--- src/rtl/round_seq_pkg.sv ---
// Shared definitions for the round sequencer: FSM state encoding and default
// round/stage counts.
package round_seq_pkg;

   localparam int unsigned NUM_ROUNDS_DEF = 24;
   localparam int unsigned NUM_STAGES_DEF = 5;

   typedef enum logic [1:0] {
      S_IDLE   = 2'd0,
      S_ISSUE  = 2'd1,
      S_WAIT   = 2'd2,
      S_FINISH = 2'd3
   } state_t;

   // Index width that stays at least one bit for single-entry ranges.
   function automatic int unsigned idx_width(input int unsigned n);
      return (n > 1) ? $clog2(n) : 1;
   endfunction

endpackage

--- src/rtl/round_stage_counter.sv ---
// Nested stage/round counter: stage wraps after the last stage and bumps the
// round; the round count is latched (and clamped) when the counter is initialised.
module round_stage_counter
   import round_seq_pkg::*;
#(
   parameter int unsigned NUM_ROUNDS = NUM_ROUNDS_DEF,
   parameter int unsigned NUM_STAGES = NUM_STAGES_DEF,
   parameter int unsigned ROUND_W    = $clog2(NUM_ROUNDS + 1),
   parameter int unsigned STAGE_W    = idx_width(NUM_STAGES)
) (
   input  logic               clk,
   input  logic               rst,
   input  logic               init,
   input  logic [ROUND_W-1:0] num_rounds,
   input  logic               advance,
   output logic [STAGE_W-1:0] stage,
   output logic [STAGE_W-1:0] stage_nxt,
   output logic [ROUND_W-1:0] round,
   output logic               last
);

   logic [ROUND_W-1:0] rounds_q;
   logic [ROUND_W-1:0] rounds_clamped;
   logic               stage_wrap;

   assign rounds_clamped = (num_rounds > ROUND_W'(NUM_ROUNDS)) ? ROUND_W'(NUM_ROUNDS) : num_rounds;
   assign stage_wrap     = (stage == STAGE_W'(NUM_STAGES - 1));
   assign stage_nxt      = stage_wrap ? '0 : stage + STAGE_W'(1);
   assign last           = stage_wrap && (round == rounds_q - ROUND_W'(1));

   always_ff @(posedge clk or posedge rst) begin
      if (rst) begin
         stage    <= '0;
         round    <= '0;
         rounds_q <= '0;
      end else if (init) begin
         stage    <= '0;
         round    <= '0;
         rounds_q <= rounds_clamped;
      end else if (advance) begin
         stage <= stage_nxt;
         if (stage_wrap) begin
            round <= round + ROUND_W'(1);
         end
      end
   end

endmodule

--- src/rtl/round_sequencer.sv ---
// Round controller: issues one-hot stage start pulses round by round, with abort
// and done signalling. Optional per-stage watchdog under ROUND_SEQ_TIMEOUT_EN.
//
// state  | meaning
// IDLE   | waiting for start; busy low
// ISSUE  | stage_start pulse for the current stage is on the outputs
// WAIT   | waiting for stage_ready of the current stage only
// FINISH | done pulse cycle; start still ignored here
module round_sequencer
   import round_seq_pkg::*;
#(
   parameter int unsigned NUM_ROUNDS     = NUM_ROUNDS_DEF,
   parameter int unsigned NUM_STAGES     = NUM_STAGES_DEF,
   parameter int unsigned ROUND_W        = $clog2(NUM_ROUNDS + 1),
   parameter int unsigned TIMEOUT_CYCLES = 255
) (
   input  logic                  clk,
   input  logic                  rst,
   input  logic                  start,
   input  logic [ROUND_W-1:0]    num_rounds,
   input  logic                  abort,
   input  logic [NUM_STAGES-1:0] stage_ready,
   output logic [NUM_STAGES-1:0] stage_start,
   output logic [ROUND_W-1:0]    round,
   output logic                  busy,
   output logic                  done,
   output logic                  error
);

   localparam int unsigned STAGE_W = idx_width(NUM_STAGES);

   state_t             state;
   logic [STAGE_W-1:0] stage;
   logic [STAGE_W-1:0] stage_nxt;
   logic               last;
   logic               init;
   logic               advance;
   logic               rdy_hit;
   logic               wd_expired;

   assign rdy_hit = stage_ready[stage];
   assign init    = (state == S_IDLE) && start;
   assign advance = (state == S_WAIT) && !abort && rdy_hit && !last;

   round_stage_counter #(
      .NUM_ROUNDS (NUM_ROUNDS),
      .NUM_STAGES (NUM_STAGES),
      .ROUND_W    (ROUND_W),
      .STAGE_W    (STAGE_W)
   ) u_counter (
      .clk        (clk),
      .rst        (rst),
      .init       (init),
      .num_rounds (num_rounds),
      .advance    (advance),
      .stage      (stage),
      .stage_nxt  (stage_nxt),
      .round      (round),
      .last       (last)
   );

`ifdef ROUND_SEQ_TIMEOUT_EN
   localparam int unsigned WD_W = (TIMEOUT_CYCLES > 255) ? $clog2(TIMEOUT_CYCLES + 1) : 8;

   logic [WD_W-1:0] wd_cnt;

   // Down-counter reloaded while the start pulse is out; expiry is terminal count in WAIT.
   always_ff @(posedge clk or posedge rst) begin
      if (rst) begin
         wd_cnt <= '0;
      end else if (state == S_ISSUE) begin
         wd_cnt <= WD_W'(TIMEOUT_CYCLES - 1);
      end else if ((state == S_WAIT) && (wd_cnt != '0)) begin
         wd_cnt <= wd_cnt - WD_W'(1);
      end
   end

   assign wd_expired = (state == S_WAIT) && (wd_cnt == '0);
`else
   // Keeps the watchdog limit referenced when the watchdog is not built.
   logic unused_timeout;
   assign unused_timeout = ^TIMEOUT_CYCLES;
   assign wd_expired     = 1'b0;
`endif

   always_ff @(posedge clk or posedge rst) begin
      if (rst) begin
         state       <= S_IDLE;
         stage_start <= '0;
         busy        <= 1'b0;
         done        <= 1'b0;
         error       <= 1'b0;
      end else begin
         stage_start <= '0;
         done        <= 1'b0;
         error       <= 1'b0;
         case (state)
            S_IDLE: begin
               if (start) begin
                  busy <= 1'b1;
                  if (num_rounds == '0) begin
                     state <= S_FINISH;
                     done  <= 1'b1;
                  end else begin
                     state       <= S_ISSUE;
                     stage_start <= NUM_STAGES'(1);
                  end
               end
            end
            S_ISSUE: begin
               if (abort) begin
                  state <= S_IDLE;
                  busy  <= 1'b0;
               end else begin
                  state <= S_WAIT;
               end
            end
            S_WAIT: begin
               if (abort) begin
                  state <= S_IDLE;
                  busy  <= 1'b0;
               end else if (rdy_hit) begin
                  if (last) begin
                     state <= S_FINISH;
                     done  <= 1'b1;
                  end else begin
                     state       <= S_ISSUE;
                     stage_start <= NUM_STAGES'(1) << stage_nxt;
                  end
               end else if (wd_expired) begin
                  state <= S_IDLE;
                  busy  <= 1'b0;
                  error <= 1'b1;
               end
            end
            S_FINISH: begin
               state <= S_IDLE;
               busy  <= 1'b0;
            end
            default: begin
               state <= S_IDLE;
               busy  <= 1'b0;
            end
         endcase
      end
   end

endmodule

--- config.mk ---
export PLATFORM = asap7
export DESIGN_NAME = round_sequencer
export DESIGN_NICKNAME = d
export VERILOG_FILES = /design/src/rtl/round_seq_pkg.sv /design/src/rtl/round_stage_counter.sv /design/src/rtl/round_sequencer.sv
export SDC_FILE = /design/constraint.sdc
export NUM_CORES = 1
export LEC_CHECK = 0
export BUFFER_PORTS_ARGS = -buffer_cell BUFx2_ASAP7_75t_R
export CAP_MARGIN = 25
export CELL_PAD_IN_SITES_DETAIL_PLACEMENT = 1
export CELL_PAD_IN_SITES_GLOBAL_PLACEMENT = 1
export CORE_MARGIN = 1
export CORE_UTILIZATION = 44
export CORNER = BC
export DETAILED_ROUTE_END_ITERATION = 8
export PLACE_DENSITY_LB_ADDON = 0.1
export SLEW_MARGIN = 40
export SYNTH_ARGS = -nofsm -noshare
export SYNTH_HDL_FRONTEND = slang
export SYNTH_SLANG_ARGS = --single-unit
--- constraint.sdc ---
# times in ps, capacitances in fF
create_clock -name clk -period 235 [get_ports clk]
set_input_delay 23.5 -clock clk [delete_from_list [all_inputs] [get_ports clk]]
set_output_delay 23.5 -clock clk [all_outputs]
set_load 5 [all_outputs]
# Word-level counts from Yosys, hierarchy flattened
# Cells that the tools add are included.
# W data, S select, Z words.
# totals
out_inout_bits,13
wordCells,67
reg_bits,22
in_bits,14
# op_classes
magnitude_cmp,2
n_reduce_logical,15
eq_ne,8
n_addsub,3
n_mux,31
shift,1
# op_table
cell,count
$mux W5,7
$mux W2,6
$mux W1,10
$pmux W5 S2,1
$mux W3,3
$pmux W2 S4,1
$reduce_and A2 Y1,3
$add A5 B1 Y5 const B,1
$eq A5 B5 Y1,1
$gt A5 B5 Y1 const B,1
$logic_and A1 B1 Y1,5
$logic_not A5 Y1,1
$shl A1 B3 Y5 const A,1
$sub A5 B1 Y5 const B,1
$eq A2 B2 Y1 const B,2
$lt A3 B4 Y1 const B,1
$reduce_bool A2 Y1,2
$add A3 B1 Y3 const B,1
$bmux W1 S3,1
$eq A3 B3 Y1 const B,1
$ne A3 B3 Y1 const B,1
$pmux W1 S3,1
$eq A2 B1 Y1 const B,1
$logic_not A1 Y1,2
other kinds (5),5

# Logic depth before layout (Yosys ltp)
# Gate-level depths: netlist of the first run.
# logic_depth
depth_word,7
depth_mapped,7
ltp_nobuf,6

# Modules after synthesis
# From an unflattened synthesis of the first run, not the netlist that was laid out.
# hier_totals
cells_unflattened,151
area_unflattened_um2,19.989
# by_module_without_submodules
mod,n_inst,cells_per_inst,area_per_inst_um2,seq_area_each_um2
round_stage_counter,1,87,12.218,4.928
round_sequencer,1,64,7.771,3.412

# Least setup slack after synthesis of the first run
# No wires, ideal clock.
# synth_timing
path_kind,reg2reg
startpoint,reg u_counter.round[3]
endpoint,reg u_counter.round[1]
arrival_time_ps,195.0
setup_time_ps,14.9
t_required_ps,220.1
period_less_slack_ps,209.9
path_buffers,0
slack_ps,25.1
stages_incl_launch_ff,7
cell_sequence,DFFASRHQNx1 -> INVx1 -> XNOR2x2 -> AO21x1 -> AND4x2 -> OA21x2 -> AO221x2
# synth_via
elab_chain_cells,6
# synth_lines
element,line_no,source
"start, declared",round_stage_counter.sv:18,"output logic [ROUND_W-1:0] round,"
"start signal, assigned",round_stage_counter.sv:43,round <= round + ROUND_W'(1);
$eq A5 B5 Y1,round_stage_counter.sv:29,assign last = stage_wrap && (round == rounds_q - ROUND_W'(1));
$logic_and A1 B1 Y1,round_stage_counter.sv:29,
$logic_not A1 Y1,round_sequencer.sv:43,assign advance = (state == S_WAIT) && !abort && rdy_hit && !last;
$logic_and A1 B1 Y1,round_sequencer.sv:43,
$reduce_bool A2 Y1 (no line),n/a,
$reduce_and A2 Y1 (no line),n/a,
# Every way passes these cells.
# A chain may end at the register's enable or synchronous reset.

# Final worst setup path of the first run
# layout_timing
startpoint,reg u_counter.round[1]
endpoint,reg u_counter.round[4]
# layout_via
elab_chain_cells,6
word_cells_on_any_way,10
classes_between,add/sub (1); eq/ne (1); mux (3); reduce/logical (5)
# layout_lines
element
"parallel branches: the longest is 6 deep, another holds $add A5 B1 Y5"
# Several ways; the timed one is not identified. The select of a mux whose other input is x is not followed.

==> flow_summary.ini, run 1 <==
[sta]
period_minus_slack_ps = 224
max_slew.worst_pin.slew_ps = 138
setup_violations = 0
rsz0062_at_grt = no
period_share = 0.953
relSlewSlack = 0.568
slew_violations = 0
hold_viol = 0
clock_skew_ps = 4.21
fin_tns_setup_ps = 0
max_freq_mhz = 4460

[synth]
synth_most_common_cell = INVx1
ys_top_cells_by_count = 24 x INVx1, 22 x DFFASRHQNx1, 14 x AO21x1
synth_top_area_frac = 0.408
syn_area_per_cell_sq_um = 0.136
synth_top_area_cell = DFFASRHQNx1
netlist_area_sq_um = 20.4
syn_inst = 150
ys_types = 39
synth_seq_cells = 22
ys_seq_area_frac = 0.408
synthTopCellsByArea = DFFASRHQNx1 41%, AO21x1 6.0%, AND3x1 5.1%
async_flop_share = 1.00
yosys_warnings = 1
yosys_most_used_dff = DFFASRHQNx1

[cts]
clock_path_buffers = 2
clkSlewWorstSetupHoldPaths_ps = 30
clock_latency_ps = 37
htree_levels = 1
cts.sinks = 22
post_cts_resized = 0
cts_tree = built
postCtsSetupRepairBufs = 0
numCtsBuffers = 3
root_buffer = BUFx2

[finish]
fillers = 333
nNetsFinal = 213
drive_above_1_share = 0.328
diodes = 0
synthToLayoutAreaGrowth_pct = 20.5
finish.utilization = 0.563

[run]
drv_cap = 0

[critical_path]
critical_path.slowest_cell = DFFASRHQNx1
cpPeakStageDelay_ps = 61
crit_start = u_counter.round[1]$_DFFE_PP0P_
worstPathRequired_ps = 258
crit_path_start_kind = flip-flop
path_delay_family = simple AND/OR/NAND/NOR gates
r2r-start = u_counter.round[1]$_DFFE_PP0P_
arrival_ps = 248
worstPathMaxFanout = 8
critPathBufInv = 0
worstPathCellList = OR2x2 > OA21x2 > OR3x1 > OR4x1 > AND5x1 > OAI21x1
crit_path_end_kind = flip-flop
criticalPathCategory = reg -> reg

[global_routing]
grt-ovfl-total = 0
grt_pass1_wl_um = 731
grt_max_degree = 23
grt_pass1_vias = 1526
grt.total_usage = 0.0746

[power_and_ir_drop]
p_leak_nw = 12.2
ir_drop_v = 0.00291
powerDensity_nw_per_um2 = 16300

[route]
dr.pass1.iters = 3
vias = 1526
drt_iter0_markers = 48
ant_nets = 0
drt_wl_total_um = 442
vias_per_cell = 6.20
drt-wirelength-per-cell_um = 1.80
drc = 0

[worst_hold_path]
min-delay-path-class = in -> reg
hp-start = num_rounds[4]

[floorplanning]
die_h_um = 8.81
num_rows = 24
core_sq_um = 43.7
start_util = 0.467
top_level_ports = 27
die_w_um = 8.81
die_area_sq_um = 77.7

[placement]
port_buffers = 25
dp_hpwl_um = 355
place_congestion = 0.489

[run_status]
status = finished, final reports clean
## worst register-to-register path: stages, from the launching register on
cell and delay (ps):
DFFASRHQNx1 61, OR2x2 26, OA21x2 19, OR3x1 21, OR4x1 45, AND5x1 31
OAI21x1 9
## kinds of logic after synthesis
family                   after synthesis  synth area share
AO/OA/AOI/OAI                         31             0.172
XOR/XNOR                               5            0.0400
adder cells (fa/ha/maj)                1           0.00642
buffers and inverters                 31            0.0828
flip-flops                            22             0.408
other                                  2           0.00428
AND/OR/NAND/NOR                       58             0.286
## metrics by stage
step | power [W] | instances | hold slack (ps) | instance area, sq um | setup WS, ps
after floorplan | 0.000312 | 171 | 23.0 | 21.3 | 25.1
after global placement | 0.000334 | 241 | 36.1 | 24.2 | 18.1
after detailed placement | 0.000338 | 241 | 36.8 | 24.2 | 14.8
after CTS | 0.000403 | 246 | 1.11 | 24.6 | 10.8
after global routing | 0.000415 | 246 | 0.351 | 24.6 | 3.92
final | 0.000400 | 246 | 1.96 | 24.6 | 10.9
## final cells by class
type / instances / area [sq um] / area share
tie cells: 23 / 1.01 / 0.0409
well taps: 48 / 1.40 / 0.0569
repair buffers: 29 / 2.16 / 0.0877
inverters: 25 / 1.11 / 0.0450
clock buffers: 3 / 0.219 / 0.00889
clock inverters: 1 / 0.0729 / 0.00296
multi-input cells: 95 / 10.3 / 0.419
flip-flops and latches: 22 / 8.34 / 0.339
## sequential cells by signal, indices dropped and copies added (netlist names)
register,flops
done,1
busy,1
u_counter.stage,3
u_counter.rounds_q,5
state,2
stage_start,5
u_counter.round,5
## repair_timing
item,CTS,global route
hold buffers,1,0
endpoints found under the setup margin,0,0
endpoints found under the hold margin,1,0
## cells in the final DEF (no fill, tap or decap), types with 2 or more instances in the layout
cell type / n
BUFx2: 29
INVx1: 24
DFFASRHQNx1: 22
TIEHIx1: 22
AO21x1: 14
AND3x1: 12
OR3x1: 10
AND2x2: 6
NAND2x1: 5
OR2x2: 5
NOR3x1: 5
OA21x2: 4
OA211x2: 4
AND4x1: 3
XNOR2x2: 3
AND4x2: 3
BUFx3: 3
NOR2x1: 2
OR5x1: 2
OAI21x1: 2
## path summary, 6_finish.rpt
path	to	slack (ps)	depth (start not counted)
max	u_counter.round[4]$_DFFE_PP0P_	11	6
min	u_counter.rounds_q[4]$_DFFE_PP0P_	2	2
max reg2reg	u_counter.round[4]$_DFFE_PP0P_	11	6
min reg2reg	busy$_DFFE_PP0P_	49	2
max in group asynchronous	u_counter.round[3]$_DFFE_PP0P_	194	2
min in group asynchronous	stage_start[0]$_DFF_PP0_	17	2
## power by group
group	switching [W]	total (W)	internal, W
registers	0.0000268	0.000157	0.000130
clock network	0.0000455	0.0000655	0.0000199
logic	0.0000942	0.000178	0.0000837
## layer usage
layer | vias up | GRT usage | routed length (um)
M7 | - | 0 | 0
M6 | 0 | 0 | 0
M5 | 0 | 0.0234 | 14
M4 | 16 | 0.0202 | 38
M3 | 76 | 0.148 | 217
M2 | 850 | 0.172 | 170
M1 | 584 | - | -
(Power assumes the default switching activity.)
==> inputs of run 2 (changes only) <==
BUFFER_PORTS_ARGS = not set   (was -buffer_cell BUFx2_ASAP7_75t_R)
CORE_UTILIZATION = 45   (was 44)
DONT_BUFFER_PORTS = 1   (was not set)
==> run 2 against run 1 <==
Combinational power decreased by 2%. Via count down 4.1%. Count of clock-buffer cells in the layout stayed put. Clock skew fell by 0.90 ps. Cell count decreased by 6.1%. Total power shrank 0.79%. Largest power group unchanged. Highest routed layer unchanged. Largest cell class unchanged. Final area fell by 4.3%. Non-clock buffer count is 15 lower. Global-route usage decreased by 0.38 points. Fmax decreased by 0.91%. First-iteration DRC count shrank 29%.
==> flow_summary.ini, run 2 (synthesis results as in run 1) <==
[sta]
setup_slack_ps = 8.88
period_minus_slack_ps = 226
hold_viol = 0
clock_skew_ps = 3.30
rsz0062_at_grt = no
period_share = 0.962
setup_violations = 0
max_slew.worst_pin.slew_ps = 141
slew_violations = 0
relSlewSlack = 0.559
fin_tns_setup_ps = 0
max_freq_mhz = 4420

[power_and_ir_drop]
powerDensity_nw_per_um2 = 16900
p_leak_nw = 11.4
total_power_w = 0.000397
ir_drop_v = 0.00336

[cts]
hold_buffers = 9
clkSlewWorstSetupHoldPaths_ps = 30
htree_levels = 1
clock_latency_ps = 37
post_cts_resized = 0
postCtsSetupRepairBufs = 0
cts_tree = built
root_buffer = BUFx2
cts.sinks = 22
numCtsBuffers = 3
clock_path_buffers = 2

[floorplanning]
num_rows = 24
core_sq_um = 43.4
die_area_sq_um = 76.3
die_w_um = 8.74
die_h_um = 8.74
start_util = 0.471
top_level_ports = 27

[route]
drt-wirelength-per-cell_um = 1.88
drc = 0
drt_iter0_markers = 34
dr.pass1.iters = 3
route.m4.wl_um = 52
m3_length_um = 200
vias_per_cell = 6.34
vias = 1464
wl_m2_um = 164
ant_nets = 0
drt_wl_total_um = 434

[critical_path]
crit_path_start_kind = flip-flop
criticalPathCategory = reg -> reg
arrival_ps = 260
worstPathMaxFanout = 8
crit_path_end_kind = flip-flop
worstPathRequired_ps = 269

[finish]
layout_commonest_cell = INVx1
largest_registers = stage_start (5), u_counter.round (5), u_counter.rounds_q (5)
multiInputGateArea_sq_um = 10.3
mostFrequentLayoutCells = 24 x INVx1, 22 x DFFASRHQNx1, 22 x TIEHIx1
synthToLayoutAreaGrowth_pct = 15.3
drive_above_1_share = 0.273
diodes = 0
layout.cells.non_filler = 231
fillers = 320
seq_area_sq_um = 8.34
finish.utilization = 0.543
nNetsFinal = 198

[global_routing]
grt_pass1_wl_um = 677
grt-ovfl-total = 0
grt_pass1_vias = 1401
grt.total_usage = 0.0708
grt_max_degree = 23

[placement]
dp_hpwl_um = 343
dp.cells = 218
place_congestion = 0.498
post-place-ws_ps = 15.6
port_buffers = 0

[run]
drv_cap = 0

[run_status]
status = finished, final reports clean

[worst_hold_path]
min-delay-path-class = in -> reg
==> run 2: where the power goes <==
part | switching, W | internal [W] | total (W) | leakage (nW)
combinational | 0.0000945 | 0.0000798 | 0.000174 | 8.93
clock | 0.0000472 | 0.0000200 | 0.0000672 | 0.179
sequential | 0.0000255 | 0.000130 | 0.000155 | 2.33
==> run 2: metrics by stage <==
stage,hold slack (ps),area [sq um]
2_1_floorplan,23.0,21.3
4_1_cts,2.54,23.5
6_report,3.15,23.5
3_3_place_gp,23.4,22.6
5_1_grt,1.76,23.5
3_5_place_dp,23.4,22.6
==> run 2: metal layers <==
layer  share of wire  up-vias  global-route usage
M7                 0        -                   0
M6                 0        0                   0
M5             0.039        0              0.0247
M4              0.12       17              0.0300
M3              0.46       93               0.138
M2              0.38      800               0.154
M1                 -      554                   -
==> run 2: final cells by class <==
cell class,instances,share of cell area
tap,48,0.0594
multi-input combinational,95,0.438
tie,23,0.0427
inverter,25,0.0471
sequential,22,0.354
clock buffer,3,0.00929
timing repair buffer,14,0.0464
clock inverter,1,0.00310
==> run 2: worst max-delay path, cell delays in order, from the launching register on <==
cell         delay [ps]
DFFASRHQNx1          59
NAND3x1              27
AND3x1               26
NOR3x1               12
OR4x1                47
AND2x4               26
AO221x2              24
==> run 2: final timing paths <==
kind / start / to / slack [ps] / depth (start not counted)
worst max register to register: u_counter.rounds_q[0]$_DFFE_PP0P_ / u_counter.round[1]$_DFFE_PP0P_ / 9 / 6
worst min-delay path: start / state[0]$_DFFE_PP0P_ / 3 / 2
worst max-delay path: u_counter.rounds_q[0]$_DFFE_PP0P_ / u_counter.round[1]$_DFFE_PP0P_ / 9 / 6
worst min register to register: u_counter.stage[0]$_DFFE_PP0P_ / stage_start[2]$_DFF_PP0_ / 56 / 2
min in group asynchronous: rst / u_counter.round[0]$_DFFE_PP0P_ / 4 / 1
max in group asynchronous: rst / u_counter.round[3]$_DFFE_PP0P_ / 206 / 1
==> inputs of run 3 (changes only) <==
CORE_UTILIZATION = 49   (was 45)
==> run 3 against run 2 <==
Sequential share of layout area is 0.066 points higher. Routed wire length is 0.69% lower. Critical endpoint is now u_counter.round[4]$_DFFE_PP0P_. Critical path depth stayed put.
==> flow_summary.ini, run 3 (synthesis results as in run 1) <==
[sta]
hold_viol = 0
clock_skew_ps = 2.73
period_minus_slack_ps = 226
relSlewSlack = 0.560
rsz0062_at_grt = no
period_share = 0.961
max_freq_mhz = 4430
setup_violations = 0
slew_violations = 0
max_slew.worst_pin.slew_ps = 141
fin_tns_setup_ps = 0

[floorplanning]
num_rows = 23
die_w_um = 8.46
core_sq_um = 39.9
die_area_sq_um = 71.5
start_util = 0.512
top_level_ports = 27
die_h_um = 8.46

[cts]
cts_tree = built
clock_latency_ps = 35
clock_path_buffers = 2
post_cts_resized = 0
htree_levels = 1
postCtsSetupRepairBufs = 0
root_buffer = BUFx2
cts.sinks = 22
clkSlewWorstSetupHoldPaths_ps = 27
numCtsBuffers = 3

[critical_path]
r2r-start = u_counter.stage[1]$_DFFE_PP0P_
arrival_ps = 249
r2r_slack_ps = 9
worstPathMaxFanout = 8
crit_path_start_kind = flip-flop
criticalPathCategory = reg -> reg
worstPathRequired_ps = 258
reg2reg_depth = 6
crit_path_end_kind = flip-flop
reg2reg_to = u_counter.round[4]$_DFFE_PP0P_

[route]
vias = 1516
drt-wirelength-per-cell_um = 1.89
drc = 0
ant_nets = 0
dr.pass1.iters = 2
vias_per_cell = 6.65
drt_wl_total_um = 431
drt_iter0_markers = 22

[run]
drv_cap = 0

[finish]
mostFrequentLayoutCells = 24 x INVx1, 22 x DFFASRHQNx1, 22 x TIEHIx1
finish.utilization = 0.589
drive_above_1_share = 0.269
synthToLayoutAreaGrowth_pct = 15.1
layout_commonest_cell = INVx1
largest_registers = stage_start (5), u_counter.round (5), u_counter.rounds_q (5)
layout.cells.non_filler = 228
diodes = 0
fillers = 314
nNetsFinal = 197

[global_routing]
grt_pass1_wl_um = 678
grt.total_usage = 0.0779
grt_pass1_vias = 1422
grt_max_degree = 23
grt-ovfl-total = 0

[placement]
dp_hpwl_um = 331
place_congestion = 0.504
dp.cells = 215
port_buffers = 0

[power_and_ir_drop]
ir_drop_v = 0.00672
pwr-share-seq = 0.381
p_sw_w = 0.000165
powerDensity_nw_per_um2 = 17400
netSwitchingFraction = 0.403
p_clk_frac = 0.195
pwr-share-comb = 0.424
p_leak_nw = 11.4
p_int_w = 0.000244

[worst_hold_path]
min-delay-path-class = in -> reg
whs_endpoint = u_counter.rounds_q[4]$_DFFE_PP0P_
holdPathStages = 2
hp-start = num_rounds[4]

[run_status]
status = finished, final reports clean
==> run 3: final cells by class <==
class	count	area, sq um	share of cell area
multi-input combinational	95	10.3	0.439
sequential	22	8.34	0.355
clock buffer	4	0.394	0.0167
inverter	25	1.11	0.0471
tap	46	1.34	0.0571
timing repair buffer	13	1.01	0.0428
tie	23	1.01	0.0428
==> run 3: worst max-delay path by stage <==
stage / endpoint / depth (start not counted) / from
floorplan: u_counter.round[1]$_DFFE_PP0P_ / 6 / u_counter.round[3]$_DFFE_PP0P_
global placement: u_counter.round[1]$_DFFE_PP0P_ / 6 / u_counter.round[1]$_DFFE_PP0P_
detailed placement: u_counter.round[4]$_DFFE_PP0P_ / 6 / u_counter.rounds_q[1]$_DFFE_PP0P_
CTS: u_counter.round[4]$_DFFE_PP0P_ / 6 / u_counter.stage[1]$_DFFE_PP0P_
global route: u_counter.round[4]$_DFFE_PP0P_ / 6 / u_counter.stage[1]$_DFFE_PP0P_
finish: u_counter.round[4]$_DFFE_PP0P_ / 6 / u_counter.stage[1]$_DFFE_PP0P_
==> run 3: what timing repair did <==
item                                    CTS  global route
endpoints found under the setup margin    0             0
hold buffers                              8             1
hold endpoints to repair                  8             1
==> run 3: routing by layer <==
layer / vias to the layer above / global-route usage / routed length, um
M1: 553 / - / -
M2: 839 / 0.172 / 166
M3: 107 / 0.161 / 208
M4: 17 / 0.0288 / 44
M5: 0 / 0.0183 / 11
M6: 0 / 0 / 0
M7: - / 0 / 0
==> run 3: per-stage QoR <==
step | area (sq um) | worst slack (ps) | power [W] | hold WS (ps)
detailed placement | 22.5 | 14.4 | 0.000327 | 24.0
global placement | 22.5 | 17.7 | 0.000323 | 23.5
CTS | 23.4 | 10.1 | 0.000409 | 0.251
finish | 23.5 | 9.23 | 0.000409 | 1.55
global route | 23.5 | 2.74 | 0.000422 | 0.171
floorplan | 21.3 | 25.1 | 0.000312 | 23.0
==> run 3: worst max-delay path, cell delays in order (launching register included) <==
cell and delay, ps:
DFFASRHQNx1 64, INVx1 26, AO21x1 20, AOI221x1 24, OR3x1 32, OR5x1 37
OAI21x1 7
==> run 3: power groups by stage <==
stage | Sequential, W | Clock [W] | Combinational, W
floorplan | 0.000157 | 0 | 0.000156
global placement | 0.000158 | 0 | 0.000165
finish | 0.000156 | 0.0000797 | 0.000173
CTS | 0.000156 | 0.0000813 | 0.000171
global route | 0.000157 | 0.0000841 | 0.000180
detailed placement | 0.000159 | 0 | 0.000168
